<file path="src/rtl/led_pwm_fade_pkg.sv">
// led_pwm_pkg: shared widths, limits and the perceptual gamma helper for led_pwm_fade
package led_pwm_pkg;
  localparam int DUTY_W = 8;
  localparam logic [DUTY_W-1:0] PCNT_MAX = 8'd254;
  localparam logic [DUTY_W-1:0] DUTY_MAX = 8'd255;
  typedef logic [DUTY_W-1:0] duty_t;
  // (d*d + 255) >> 8 keeps 0 and 255 fixed points while halving mid-scale
  function automatic duty_t gamma8(duty_t d);
    logic [2*DUTY_W-1:0] p;
    p = {8'd0, d} * {8'd0, d} + 16'd255;
    return p[2*DUTY_W-1:DUTY_W];
  endfunction
endpackage

</file>
<file path="src/rtl/led_pwm_fade_if.sv">
// led_pwm_fade_if: control inputs and LED drive outputs of the fading PWM stage
interface led_pwm_fade_if #(parameter int CH = 8);
  logic en;
  logic hold;
  logic [CH-1:0] led_in;
  logic [CH-1:0] pwm_out;
  logic period_start;
  logic busy;
  modport master(output en, hold, led_in, input pwm_out, period_start, busy);
  modport slave(input en, hold, led_in, output pwm_out, period_start, busy);
endinterface

</file>
<file path="src/rtl/led_pwm_chan.sv">
// led_pwm_chan: one channel's saturating fade register and registered PWM compare.
// Define LED_PWM_GAMMA_EN to apply perceptual correction to the compared duty.
module led_pwm_chan import led_pwm_pkg::*; #(
  parameter logic [7:0] FADE_STEP = 8'h10
) (
  input  logic  CLK,
  input  logic  RST_X,
  input  logic  en_i,
  input  logic  hold_i,
  input  logic  fade_i,
  input  duty_t pcnt_i,
  input  logic  tgt_i,
  output logic  pwm_o,
  output logic  mismatch_o
);
  duty_t duty_q, duty_d, duty_eff;
  logic [DUTY_W:0] up;
  logic pwm_d;
`ifdef LED_PWM_GAMMA_EN
  assign duty_eff = gamma8(duty_q);
`else
  assign duty_eff = duty_q;
`endif
  always_comb begin
    up = {1'b0, duty_q} + {1'b0, FADE_STEP};
    duty_d = !en_i ? '0 :
             !(fade_i && !hold_i) ? duty_q :
             tgt_i ? (up[DUTY_W] ? DUTY_MAX : up[DUTY_W-1:0]) :
             (duty_q < FADE_STEP ? '0 : duty_q - FADE_STEP);
    pwm_d = en_i && (pcnt_i < duty_eff);
    mismatch_o = duty_q != (tgt_i ? DUTY_MAX : '0);
  end
  always_ff @(posedge CLK or negedge RST_X) begin
    if (!RST_X) begin
      duty_q <= '0;
      pwm_o <= 1'b0;
    end else begin
      duty_q <= duty_d;
      pwm_o <= pwm_d;
    end
  end
endmodule

</file>
<file path="src/rtl/led_pwm_fade.sv">
// led_pwm_fade: per-channel fading 8-bit PWM LED driver with period-aligned duty updates.
// Define LED_PWM_GAMMA_EN to enable perceptual gamma correction in every channel.
module led_pwm_fade import led_pwm_pkg::*; #(
  parameter int CH = 8,
  parameter int PRESCALE = 16,
  parameter int FADE_DIV = 4,
  parameter logic [7:0] FADE_STEP = 8'h10
) (
  input logic CLK,
  input logic RST_X,
  led_pwm_fade_if.slave bus
);
  localparam int PW = PRESCALE > 1 ? $clog2(PRESCALE) : 1;
  localparam int FW = FADE_DIV > 1 ? $clog2(FADE_DIV) : 1;
  logic [PW-1:0] pre_q, pre_d;
  duty_t pcnt_q, pcnt_d;
  logic [FW-1:0] fcnt_q, fcnt_d;
  logic ps_q, ps_d, tick, wrap, fade;
  logic [CH-1:0] pwm, mismatch;
  // fade coincides with the pcnt wrap so a new duty always governs a full period
  always_comb begin
    tick = bus.en && pre_q == PW'(PRESCALE - 1);
    wrap = tick && pcnt_q == PCNT_MAX;
    fade = wrap && fcnt_q == FW'(FADE_DIV - 1);
    pre_d = !bus.en || tick ? '0 : pre_q + 1'b1;
    pcnt_d = !bus.en || wrap ? '0 : tick ? pcnt_q + 1'b1 : pcnt_q;
    fcnt_d = !bus.en || fade ? '0 : wrap ? fcnt_q + 1'b1 : fcnt_q;
    ps_d = wrap;
  end
  always_ff @(posedge CLK or negedge RST_X) begin
    if (!RST_X) begin
      pre_q <= '0;
      pcnt_q <= '0;
      fcnt_q <= '0;
      ps_q <= 1'b0;
    end else begin
      pre_q <= pre_d;
      pcnt_q <= pcnt_d;
      fcnt_q <= fcnt_d;
      ps_q <= ps_d;
    end
  end
  for (genvar i = 0; i < CH; i++) begin : g_ch
    led_pwm_chan #(.FADE_STEP(FADE_STEP)) u_ch (
      .CLK(CLK),
      .RST_X(RST_X),
      .en_i(bus.en),
      .hold_i(bus.hold),
      .fade_i(fade),
      .pcnt_i(pcnt_q),
      .tgt_i(bus.led_in[i]),
      .pwm_o(pwm[i]),
      .mismatch_o(mismatch[i])
    );
  end
  assign bus.pwm_out = pwm;
  assign bus.period_start = ps_q;
  assign bus.busy = |mismatch;
endmodule

</file>
<file path="src/flat_wrapper.sv">
// flat-port wrapper written by rule: the top's interface ports become plain ports
module led_pwm_fade_flat import led_pwm_pkg::*;
#(
  parameter int CH = 8,
  parameter int PRESCALE = 16,
  parameter int FADE_DIV = 4,
  parameter logic [7:0] FADE_STEP = 8'h10
)
  (CLK, RST_X, bus_en, bus_hold, bus_led_in, bus_pwm_out, bus_period_start, bus_busy);
  led_pwm_fade_if #(.CH(CH)) bus_i ();
  input logic CLK;
  input logic RST_X;
  input wire logic [$bits(bus_i.en)-1:0] bus_en;
  input wire logic [$bits(bus_i.hold)-1:0] bus_hold;
  input wire logic [$bits(bus_i.led_in)-1:0] bus_led_in;
  output wire logic [$bits(bus_i.pwm_out)-1:0] bus_pwm_out;
  output wire logic [$bits(bus_i.period_start)-1:0] bus_period_start;
  output wire logic [$bits(bus_i.busy)-1:0] bus_busy;
  assign bus_i.en = bus_en;
  assign bus_i.hold = bus_hold;
  assign bus_i.led_in = bus_led_in;
  assign bus_pwm_out = bus_i.pwm_out;
  assign bus_period_start = bus_i.period_start;
  assign bus_busy = bus_i.busy;
  led_pwm_fade #(.CH(CH), .PRESCALE(PRESCALE), .FADE_DIV(FADE_DIV), .FADE_STEP(FADE_STEP)) u_core (.CLK(CLK), .RST_X(RST_X), .bus(bus_i));
endmodule
</file>
<file path="config.mk">
export PLATFORM = asap7
export DESIGN_NAME = led_pwm_fade_flat
export DESIGN_NICKNAME = d
export VERILOG_FILES = /design/src/rtl/led_pwm_fade_pkg.sv /design/src/rtl/led_pwm_fade_if.sv /design/src/rtl/led_pwm_chan.sv /design/src/rtl/led_pwm_fade.sv /design/src/flat_wrapper.sv
export SDC_FILE = /design/constraint.sdc
export NUM_CORES = 1
export LEC_CHECK = 0
export BUFFER_PORTS_ARGS = -buffer_cell BUFx4_ASAP7_75t_R
export CORE_UTILIZATION = 50
export CORNER = BC
export DETAILED_ROUTE_END_ITERATION = 12
export PLACE_DENSITY = 0.69
export SLEW_MARGIN = 20
export SYNTH_ARGS = -nofsm -noshare
export SYNTH_HDL_FRONTEND = slang
export SYNTH_HIERARCHICAL = 1
export SYNTH_MINIMUM_KEEP_SIZE = 0
export SYNTH_SLANG_ARGS = --single-unit
</file>
<file path="constraint.sdc">
# times in ps, capacitances in fF
create_clock -name CLK -period 397 [get_ports CLK]
set_input_delay 0 -clock CLK [delete_from_list [all_inputs] [get_ports CLK]]
set_output_delay 0 -clock CLK [all_outputs]
set_load 0.5 [all_outputs]
</file>
== Word level (Yosys, flattened, before mapping) ==
Cells that the tools add are included.

* Register bits after elaboration: 87
* Bits of input ports: 12
* Output and inout bits: 10
* Memory bits (writable): 0
* Memories: 0
* Word-level logic and storage cells: 140
* Memory bits (read-only): 0
* Bits in latches: 0

* Reduce and logical (&&, ||, !) cells: 20
* $add $sub $neg: 19
* Multiply operators: 0
* Bitwise gates (word level): 0
* Eq/ne operators: 12
* Magnitude comparators: 16
* Shift operators: 0
* Multiplexer cells: 53
* Divide/modulo/power cells: 0

{| class="wikitable"
|+ Operator list
! kind !! number
|-
| 2-to-1 mux 8 bit || 50
|-
| adder 8 x 5 -> 9 bit, second input constant || 8
|-
| less-than comparator 8 x 5 -> 1 bit, second input constant || 8
|-
| less-than comparator 8 bit || 8
|-
| != test 8 bit || 8
|-
| subtractor 8 x 5 -> 8 bit, second input constant || 8
|-
| logical AND 1 bit || 12
|-
| adder 8 x 1 -> 8 bit, second input constant || 1
|-
| equality test 8 bit, second input constant || 1
|-
| OR reduction 8 bit || 1
|-
| adder 4 x 1 -> 4 bit, second input constant || 1
|-
| equality test 4 bit, second input constant || 1
|-
| 2-to-1 mux 2 bit || 2
|-
| 2-to-1 mux 4 bit || 1
|-
| nonzero test 2 bit || 2
|-
| logical OR 1 bit || 3
|-
| adder 2 x 1 -> 2 bit, second input constant || 1
|-
| equality test 2 bit, second input constant || 1
|-
| zero test 1 bit || 2
|-
| != test 2 x 1 -> 1 bit, second input constant || 1
|}

== Longest topological paths before layout ==
Gate-level depths: netlist (run 1).

* Depth in word-level cells: 7
* Mapped depth: 7
* Gate-level depth less buffers: 7

== Hierarchy ==
The synthesis (run 1) kept the hierarchy.

{| class="wikitable"
|+ By module, submodules not included
! module !! seq. area each (µm²) !! instances !! area an instance (µm²) !! cells each
|-
| led_pwm_chan || 2.274 || 8 || 8.354 || 63
|-
| led_pwm_fade || 5.686 || 1 || 11.343 || 77
|}

== Worst setup path after synthesis (run 1) ==
No wires, ideal clock.

* Path kind: register to register
* Start point: reg u_core.pre_q[0]
* End point: reg u_core.g_ch[0].u_ch.duty_q[2]
* Arrival: 327.5 ps
* Clock period less this slack: 342.4 ps
* Path slack: 54.6 ps
* Setup time: 14.9 ps
* Data required time: 382.1 ps
* Path buffers: 0
* Cell stages (with the launch flop): 8
* Cell sequence: DFFASRHQNx1 OR4x2 OR5x2 OR4x2 INVx1 AND2x2 AND5x2 AO221x2

* Longest elaborated chain between the ends: 6

{| class="wikitable"
|+ Ends and longest elaborated chain
! what !! line !! RTL
|-
| start, declared || led_pwm_fade.sv:15 || <nowiki>logic [PW-1:0] pre_q, pre_d;</nowiki>
|-
| start signal, assigned || led_pwm_fade.sv:37 || <nowiki>pre_q <= pre_d;</nowiki>
|-
| equality test 4 bit || led_pwm_fade.sv:22 || <nowiki>tick = bus.en && pre_q == PW'(PRESCALE - 1);</nowiki>
|-
| logical AND 1 bit || led_pwm_fade.sv:22 ||
|-
| logical AND 1 bit || led_pwm_fade.sv:23 || <nowiki>wrap = tick && pcnt_q == PCNT_MAX;</nowiki>
|-
| logical AND 1 bit || led_pwm_fade.sv:24 || <nowiki>fade = wrap && fcnt_q == FW'(FADE_DIV - 1);</nowiki>
|-
| named net u_core.fade || led_pwm_fade.sv:18 || <nowiki>logic ps_q, ps_d, tick, wrap, fade;</nowiki>
|-
| logical AND 1 bit || led_pwm_chan.sv:27 || <nowiki>!(fade_i && !hold_i) ? duty_q :</nowiki>
|-
| != test 2 x 1 -> 1 bit (no source line) || n/a ||
|-
| end signal, assigned || led_pwm_chan.sv:38 || <nowiki>duty_q <= duty_d;</nowiki>
|-
| end, declared || led_pwm_chan.sv:16 || <nowiki>duty_t duty_q, duty_d, duty_eff;</nowiki>
|}

The timed path passes the listed nets, and every way through them passes these cells.
A chain may end at the register's enable or synchronous reset.

== Final worst setup path (run 1) ==
* Start point: reg u_core.pre_q[0]
* End point: reg u_core.g_ch[7].u_ch.duty_q[2]

* Longest elaborated chain between the ends: 6

{| class="wikitable"
|+ Ends and longest elaborated chain
! what !! line
|-
| equality test 4 bit || led_pwm_fade.sv:22
|-
| logical AND 1 bit || led_pwm_fade.sv:22
|-
| logical AND 1 bit || led_pwm_fade.sv:23
|-
| logical AND 1 bit || led_pwm_fade.sv:24
|-
| named net u_core.fade || led_pwm_fade.sv:18
|-
| logical AND 1 bit || led_pwm_chan.sv:27
|-
| != test 2 x 1 -> 1 bit (no source line) || n/a
|-
| end signal, assigned || led_pwm_chan.sv:38
|-
| end, declared || led_pwm_chan.sv:16
|}

The timed path passes the listed nets, and every way through them passes these cells.

==> results.cfg, run 1 <==
[outcome]
status = finished clean

[power]
irDropWorstVdd_mv = 1.70
comb_power_share = 0.128
p_int_uw = 274
sw_frac_of_total = 0.314
sequentialPowerShare = 0.331
powerDensity_nw_per_um2 = 4770
p_switching_uw = 125
leakagePower_uw = 0.0446
power_frac_clock = 0.541

[floorplan]
io_pins = 22
dieArea_um2 = 210
start_util = 0.505
rows = 46
die_w_um = 14.5
die_h_um = 14.5
core_um2 = 155

[layout]
n_fill_cell = 796
antenna_cells = 0
nets = 660
drive_gt1_frac = 0.338
area_delta_synth_final_pct = 7.09
fin_util = 0.540

[cts]
clkTransAtPathRegs_ps = 16
h-tree-depth = 3
clockBufferDepth = 2
cts_tree = done
cts-root-buf = BUFx4
post_cts_resized = 0
clk_latency_ps = 47
clock_sinks = 63
cts-buffers-inserted = 9

[sta]
setup_violations = 0
hold_viol = 0
relSlewSlack = 0.312
finalMaxSlewViolations = 0
worst_slack_ps = 70.8
grt_setup_unrepaired = false
setup_tns_ps = 0
worst_pin_slew_ps = 220
min_period_ps = 326
min_period_over_period = 0.822
max_freq_mhz = 3070
fin_skew_ps = 2.95

[logic_synthesis]
ys_seq_elements = 63
yosysUniqueCellTypes = 36
syn_inst = 581
synth_area_um2 = 78.2
synth_ff_type = DFFASRHQNx1
synth.yosys.seq_area_share = 0.305
synthArstFlopShare = 1.00
syn_avg_cell_area_um2 = 0.135
yosysWarnings = 41

[route]
ant_nets = 0
first_pass_iters = 4
wl_m4_um = 104
wl_per_cell_um = 2.02
highest_layer = M5
drc = 0
vias = 5732
wl_m3_um = 775
drt_iter0_drc = 208
wl_mm = 1.51
wl_m2_um = 597
routed_via_density = 7.69

[global_route]
grt_pass1_vias = 5095
grt.overflow.total = 0
grt_pass1_wl_mm = 2.41
grtUsageTotal = 0.0878
grt_max_degree = 64

[critical_path]
crit_type = reg -> reg
cp-start-kind = flip-flop
crit_path_max_fanout = 32
worstRegToRegCells = 8
cp.required_ps = 430
crit_path_end_kind = flip-flop
crit_arrival_ps = 359

[place]
dp_hpwl_mm = 1.00
numPortBuffers = 21
post-place-ws_ps = 77.1
gp_congestion = 0.605

[worst_hold_path]
worstHoldPathType = in -> reg
whs_path_depth = 4

[job]
drv_cap = 0
through the flow:
stage	instances	area, um2	power (uW)	hold WS [ps]
final	745	83.7	399	2.66
after global routing	745	83.7	412	0.0642
after CTS	744	83.6	401	0.394
after detailed placement	715	80.6	184	26.0
after global placement	715	80.6	183	26.0
after floorplan	635	80.5	166	-16.9
what timing repair did:
item / CTS / global route
hold buffers: 13 / 1
setup endpoints to repair: 0 / 0
endpoints found under the hold margin: 99 / 1
setup buffers: 0 / 0
layout make-up:
| cell class | count | area [um2] | share of cell area |
|---|---|---|---|
| Tie cell | 63 | 2.76 | 0.0329 |
| Clock buffer | 15 | 1.98 | 0.0237 |
| Tap cell | 92 | 2.68 | 0.0320 |
| Clock inverter | 1 | 0.0729 | 0.000871 |
| Multi-Input combinational cell | 384 | 45.0 | 0.537 |
| Inverter | 91 | 4.10 | 0.0489 |
| Sequential cell | 63 | 23.9 | 0.285 |
| Timing Repair Buffer | 36 | 3.25 | 0.0388 |
worst paths after layout:
path                                 start                              end  slack, ps
setup / recovery           u_core/pre_q[0]  u_core/g_ch[7].u_ch/duty_eff[2]         71
hold / removal               bus_led_in[2]  u_core/g_ch[2].u_ch/duty_eff[4]          3
setup reg to reg           u_core/pre_q[0]  u_core/g_ch[7].u_ch/duty_eff[2]         71
hold reg to reg            u_core/pre_q[3]                  u_core/pre_q[3]         49
max in group asynchronous            RST_X          u_core/bus.period_start        328
min in group asynchronous            RST_X  u_core/g_ch[4].u_ch/duty_eff[7]         22
routing by layer:
metal,vias to the layer above,global-route usage
M6,0,0
M1,2159,-
M2,3266,0.202
M5,0,0.0264
M3,282,0.182
M4,25,0.0157
M7,-,0
critical path: stages, from the launching register on:
cell	delay, ps
DFFASRHQNx1	55
OR4x2	45
OR5x2	49
OR4x2	33
INVx1	7
BUFx3	36
AND2x2	29
AND5x2	29
AO221x2	16
synth_stat cells (10+ instances only):
| library cell | n | share of area |
|---|---|---|
| OA21x2 | 16 | 0.021 |
| NAND2x1 | 20 | 0.022 |
| AOI21x1 | 16 | 0.024 |
| NOR2x1 | 17 | 0.019 |
| AND4x1 | 16 | 0.021 |
| OA211x2 | 18 | 0.027 |
| OR3x1 | 29 | 0.032 |
| OR5x1 | 10 | 0.015 |
| OR4x1 | 10 | 0.013 |
| AND4x2 | 16 | 0.024 |
| AND3x1 | 24 | 0.027 |
| DFFASRHQNx1 | 63 | 0.31 |
| AO21x1 | 20 | 0.022 |
| OR2x2 | 10 | 0.011 |
| BUFx6f | 32 | 0.060 |
| AND2x2 | 28 | 0.031 |
| AOI211x1 | 16 | 0.036 |
| MAJx2 | 16 | 0.027 |
| AO221x1 | 16 | 0.030 |
| OAI21x1 | 13 | 0.019 |
| XOR2x2 | 18 | 0.037 |
| INVx1 | 83 | 0.046 |
registers in the layout, summed over array words and instances, names as in the netlist:
name and cells:
u_core/pre_q 4, u_core/bus.period_start 1, u_core/g_ch.u_ch/pwm_o 8, u_core/g_ch.u_ch/duty_eff 40, u_core/fcnt_q 2, u_core/pcnt_q 8
placed cells by master, fill, tap and decap left out, types with 10 or more instances in the layout:
| cell | n |
|---|---|
| AO221x1 | 16 |
| AND2x2 | 28 |
| OR3x1 | 29 |
| AO21x1 | 20 |
| OR4x1 | 10 |
| XOR2x2 | 18 |
| AND4x2 | 16 |
| BUFx4 | 30 |
| DFFASRHQNx1 | 63 |
| OR5x1 | 10 |
| AOI21x1 | 16 |
| MAJx2 | 16 |
| AND3x1 | 24 |
| AOI211x1 | 16 |
| TIEHIx1 | 63 |
| BUFx2 | 15 |
| NAND2x1 | 20 |
| OR2x2 | 10 |
| AND4x1 | 16 |
| NOR2x1 | 17 |
| OA211x2 | 18 |
| OA21x2 | 16 |
| OAI21x1 | 13 |
| INVx1 | 83 |
power groups by stage:
stage          logic, uW  clock network [uW]  registers, uW
2_1_floorplan       30.3                   0            136
3_3_place_gp        47.4                   0            136
3_5_place_dp        47.7                   0            136
4_1_cts             50.6                 218            132
5_1_grt             53.7                 227            132
6_report            51.1                 216            132
cell families (layout without fill, tap and decap cells):
| family | after synthesis | in the layout | synth area share |
|---|---|---|---|
| compound gates | 139 | 139 | 0.228 |
| flops | 63 | 63 | 0.305 |
| buf+inv | 125 | 143 | 0.114 |
| fa+ha+maj | 16 | 16 | 0.0269 |
| simple gates | 209 | 209 | 0.279 |
| other cells | 9 | 63 | 0.00504 |
| xor+xnor | 20 | 20 | 0.0410 |
(Power assumes the default switching activity.)
==> run 2: changes to the inputs <==
Settings changed: PLACE_DENSITY 0.69 to 0.71.
Clock period 397 ps to 280 ps, I/O delays scaled along.
==> results.cfg, run 2 (same netlist as run 1, synthesis figures left out) <==
[route]
wl_m4_um = 120
drt_iter0_drc = 174
vias = 5870
wl_m2_um = 584
first_pass_iters = 4
wl_mm = 1.51
wl_per_cell_um = 1.94
highest_layer = M5
routed_via_density = 7.54
ant_nets = 0
wl_m3_um = 777
drc = 0

[global_route]
grtUsageTotal = 0.0891
grt_pass1_vias = 5259
grt.overflow.total = 0
grt_max_degree = 64
grt_pass1_wl_mm = 2.47

[floorplan]
dieArea_um2 = 210
rows = 46
io_pins = 22
start_util = 0.505
core_um2 = 155
die_w_um = 14.5
die_h_um = 14.5

[job]
drv_cap = 0

[layout]
layout_commonest_cell = INVx1
area_delta_synth_final_pct = 10.7
final_cell_mix = INVx1 (82), DFFASRHQNx1 (63), TIEHIx1 (63)
drive_gt1_frac = 0.373
postLayoutCellArea_um2 = 86.5
largest_register_ffs = 40
antenna_cells = 0
nets = 694
n_fill_cell = 794

[cts]
cts_tree = done
clock_sinks = 63
h-tree-depth = 3
cts-buffers-inserted = 9
clkTransAtPathRegs_ps = 16
post_cts_resized = 0
clk_latency_ps = 46
clockBufferDepth = 2
cts-root-buf = BUFx4

[sta]
relSlewSlack = 0.268
hold_viol = 0
setup_violations = 0
grt_setup_unrepaired = false
worst_pin_slew_ps = 234
finalMaxSlewViolations = 0
max_freq_mhz = 3720
min_period_over_period = 0.960
worst_slack_ps = 11.2
fin_skew_ps = 2.38
min_period_ps = 269

[critical_path]
crit_arrival_ps = 302
crit_path_end_kind = flip-flop
crit_path_max_fanout = 32
cp-start-kind = flip-flop
cp.required_ps = 313
crit_type = reg -> reg

[power]
irDropWorstVdd_mv = 1.85
powerDensity_nw_per_um2 = 6170
leakagePower_uw = 0.0497

[outcome]
status = finished clean

[worst_hold_path]
worstHoldPathType = in -> reg

[place]
numPortBuffers = 21
gp_congestion = 0.586
post-place-ws_ps = 16.7
dpl_cell_area_um2 = 82.9
dp_hpwl_mm = 1.04
## run 2: cell type report
class / count / area [um2] / area share
multi-input cells: 384 / 45.0 / 0.520
flip-flops and latches: 63 / 23.9 / 0.276
repair buffers: 70 / 6.25 / 0.0723
inverters: 91 / 4.17 / 0.0482
tie cells: 63 / 2.76 / 0.0318
well taps: 92 / 2.68 / 0.0310
clock buffers: 14 / 1.65 / 0.0190
clock inverters: 2 / 0.146 / 0.00168
## run 2: final timing paths
check                                      start                         endpoint  cells past startpoint  slack [ps]
worst max-delay path            u_core/pcnt_q[4]  u_core/g_ch[4].u_ch/duty_eff[2]                      7          11
min in group asynchronous                  RST_X  u_core/g_ch[4].u_ch/duty_eff[4]                      3          20
max in group asynchronous                  RST_X                 u_core/pcnt_q[1]                      3         206
worst max register to register  u_core/pcnt_q[4]  u_core/g_ch[4].u_ch/duty_eff[2]                      7          11
worst min-delay path               bus_led_in[2]  u_core/g_ch[2].u_ch/duty_eff[4]                      4           2
worst min register to register   u_core/pre_q[3]                  u_core/pre_q[3]                      2          48
## run 2: metrics by stage
stage / setup TNS (ps) / hold WS [ps] / std cells / power, uW / utilization
finish: 0 / 1.98 / 779 / 534 / 0.559
detailed placement: 0 / 26.8 / 740 / 262 / 0.535
floorplan: -2.95 / -16.9 / 635 / 235 / -
CTS: 0 / 0.158 / 767 / 535 / 0.552
global route: 0 / 0.235 / 779 / 551 / 0.559
global placement: 0 / 26.2 / 740 / 262 / 0.535
## run 2: where the power goes
part / switching (uW) / leakage (uW) / total, uW / internal [uW]
Sequential: 0.746 / 0.00627 / 186 / 185
Combinational: 48.7 / 0.0420 / 74.9 / 26.2
Clock: 128 / 0.00140 / 273 / 145
## run 2: layer usage
metal	global-route usage	vias to the layer above
M1	-	2227
M2	0.212	3293
M3	0.179	325
M4	0.0179	25
M5	0.0236	0
M6	0	0
M7	0	-
## run 2: repair_timing
action	CTS	global route
endpoints found under the setup margin	0	1
setup buffers	0	11
hold endpoints to repair	106	1
hold buffers	11	1
## run 2: worst max-delay path, stage by stage (launching register included)
cell and delay (ps):
DFFASRHQNx1 52, OR3x1 27, OR5x2 39, OR4x2 38
INVx6 20, AND2x2 26, AND5x2 29, AO221x2 16
==> run 3: changes to the inputs <==
Settings changed: PLACE_DENSITY 0.71 to 0.81.
==> results.cfg, run 3 (same netlist as run 1, synthesis figures left out) <==
[outcome]
status = finished clean

[layout]
fin_util = 0.558
largest_register_ffs = 40
layout_commonest_cell = INVx1
nets = 691
postLayoutCellArea_um2 = 86.5
final_cell_mix = INVx1 (82), DFFASRHQNx1 (63), TIEHIx1 (63)
drive_gt1_frac = 0.370
antenna_cells = 0
area_delta_synth_final_pct = 10.6

[power]
powerDensity_nw_per_um2 = 6160
sw_frac_of_total = 0.331
power_frac_clock = 0.509
p_switching_uw = 177
p_int_uw = 356
irDropWorstVdd_mv = 1.96
leakagePower_uw = 0.0498
sequentialPowerShare = 0.349
power_uw = 533
comb_power_share = 0.141

[route]
first_pass_iters = 4
drt_iter0_drc = 191
routed_via_density = 7.66
wl_per_cell_um = 1.94
ant_nets = 0
wl_mm = 1.50
vias = 5948
drc = 0

[sta]
worst_slack_ps = 6.52
grt_setup_unrepaired = false
min_period_over_period = 0.977
worst_pin_slew_ps = 219
max_freq_mhz = 3660
setup_violations = 0
min_period_ps = 273
fin_skew_ps = 2.58
relSlewSlack = 0.317
finalMaxSlewViolations = 0
hold_viol = 0

[floorplan]
core_um2 = 155
die_w_um = 14.5
io_pins = 22
dieArea_um2 = 210
start_util = 0.505
rows = 46
die_h_um = 14.5

[global_route]
grtUsageTotal = 0.0876
grt_pass1_vias = 5335
m2_usage = 0.198
grt_pass1_wl_mm = 2.45
grt_util_m3 = 0.185
grt_max_degree = 64
grt.overflow.total = 0
grt-busiest-layer = M2
m4_usage = 0.0177

[critical_path]
cp-start-kind = flip-flop
rrSetupSlack_ps = 11
cp.required_ps = 280
crit_path_end_kind = primary output
cp-endpoint = bus_busy
cp-startpoint = u_core/g_ch[7].u_ch/duty_eff[7]
worstRegToRegCells = 7
crit_type = reg -> out
crit_path_max_fanout = 9
r2r-start = u_core/pre_q[2]
rr_endpoint = u_core/g_ch[4].u_ch/duty_eff[2]
crit_arrival_ps = 273

[cts]
clock_sinks = 63
post_cts_resized = 0
h-tree-depth = 3
clkTransAtPathRegs_ps = 16
cts_tree = done
cts-buffers-inserted = 9
clk_latency_ps = 47
clockBufferDepth = 2
cts-root-buf = BUFx4

[place]
dp_hpwl_mm = 1.05
gp_congestion = 0.580
post-place-ws_ps = 17.5
numPortBuffers = 21
dpl_cell_area_um2 = 82.8

[worst_hold_path]
worstHoldPathType = in -> reg

[job]
drv_cap = 0
[run 3: changes by cell type in the layout (fill, tap and decap cells not counted)]
cell    before  now
BUFx3       37   32
BUFx6f       0    3
BUFx2       14   13
[run 3: timing repair]
action,CTS,global route
endpoints found under the hold margin,97,0
setup buffers,0,10
hold buffers,11,0
setup endpoints to repair,0,1
[run 3: final cells by class]
cell class                 instances  area (um2)
fill                             771        68.5
multi-input combinational        384        45.0
sequential                        63        23.9
timing repair buffer              67        6.18
inverter                          91        4.17
tie                               63        2.76
tap                               92        2.68
clock buffer                      14        1.65
clock inverter                     2       0.146
[run 3: power groups by stage]
stage / Combinational [uW] / Sequential, uW / Clock [uW]
2_1_floorplan: 43.0 / 192 / 0
3_3_place_gp: 70.1 / 191 / 0
3_5_place_dp: 71.0 / 191 / 0
4_1_cts: 74.4 / 186 / 272
5_1_grt: 79.0 / 186 / 285
6_report: 75.3 / 186 / 271
[run 3: worst min-delay path by stage]
| stage | start | endpoint | slack, ps | cells after the start |
|---|---|---|---|---|
| finish | bus_led_in[6] | u_core/g_ch[6].u_ch/duty_eff[4] | 2 | 4 |
| global route | bus_led_in[6] | u_core/g_ch[6].u_ch/duty_eff[4] | 0.3 | 4 |
| CTS | bus_led_in[2] | u_core/g_ch[2].u_ch/duty_eff[4] | 0.7 | 4 |
| detailed placement | RST_X | u_core/g_ch[6].u_ch/duty_eff[7] | 27 | 1 |
| global placement | RST_X | u_core/g_ch[6].u_ch/duty_eff[7] | 26 | 1 |
| floorplan | RST_X | u_core/bus.period_start | -17 | 0 |
[run 3: per-layer routing]
layer | share of wire | vias up | wire [um]
M1 | - | 2221 | -
M2 | 0.36 | 3319 | 545
M3 | 0.53 | 373 | 798
M4 | 0.086 | 35 | 130
M5 | 0.019 | 0 | 29
M6 | 0 | 0 | 0
M7 | 0 | - | 0
[run 3: through the flow]
stage                     TNS, ps  hold slack, ps  cells
after floorplan             -2.95           -16.9    635
after global placement          0            25.6    739
after detailed placement        0            26.7    739
after CTS                       0           0.669    766
after global routing            0           0.348    776
final                           0            2.08    776
[run 3: worst max-delay path: stages, from the launching register on]
cell         delay (ps)
DFFASRHQNx1          67
OR3x2                34
OR4x1                27
OA21x2               14
OR4x1                28
OR5x1                35
BUFx4                20
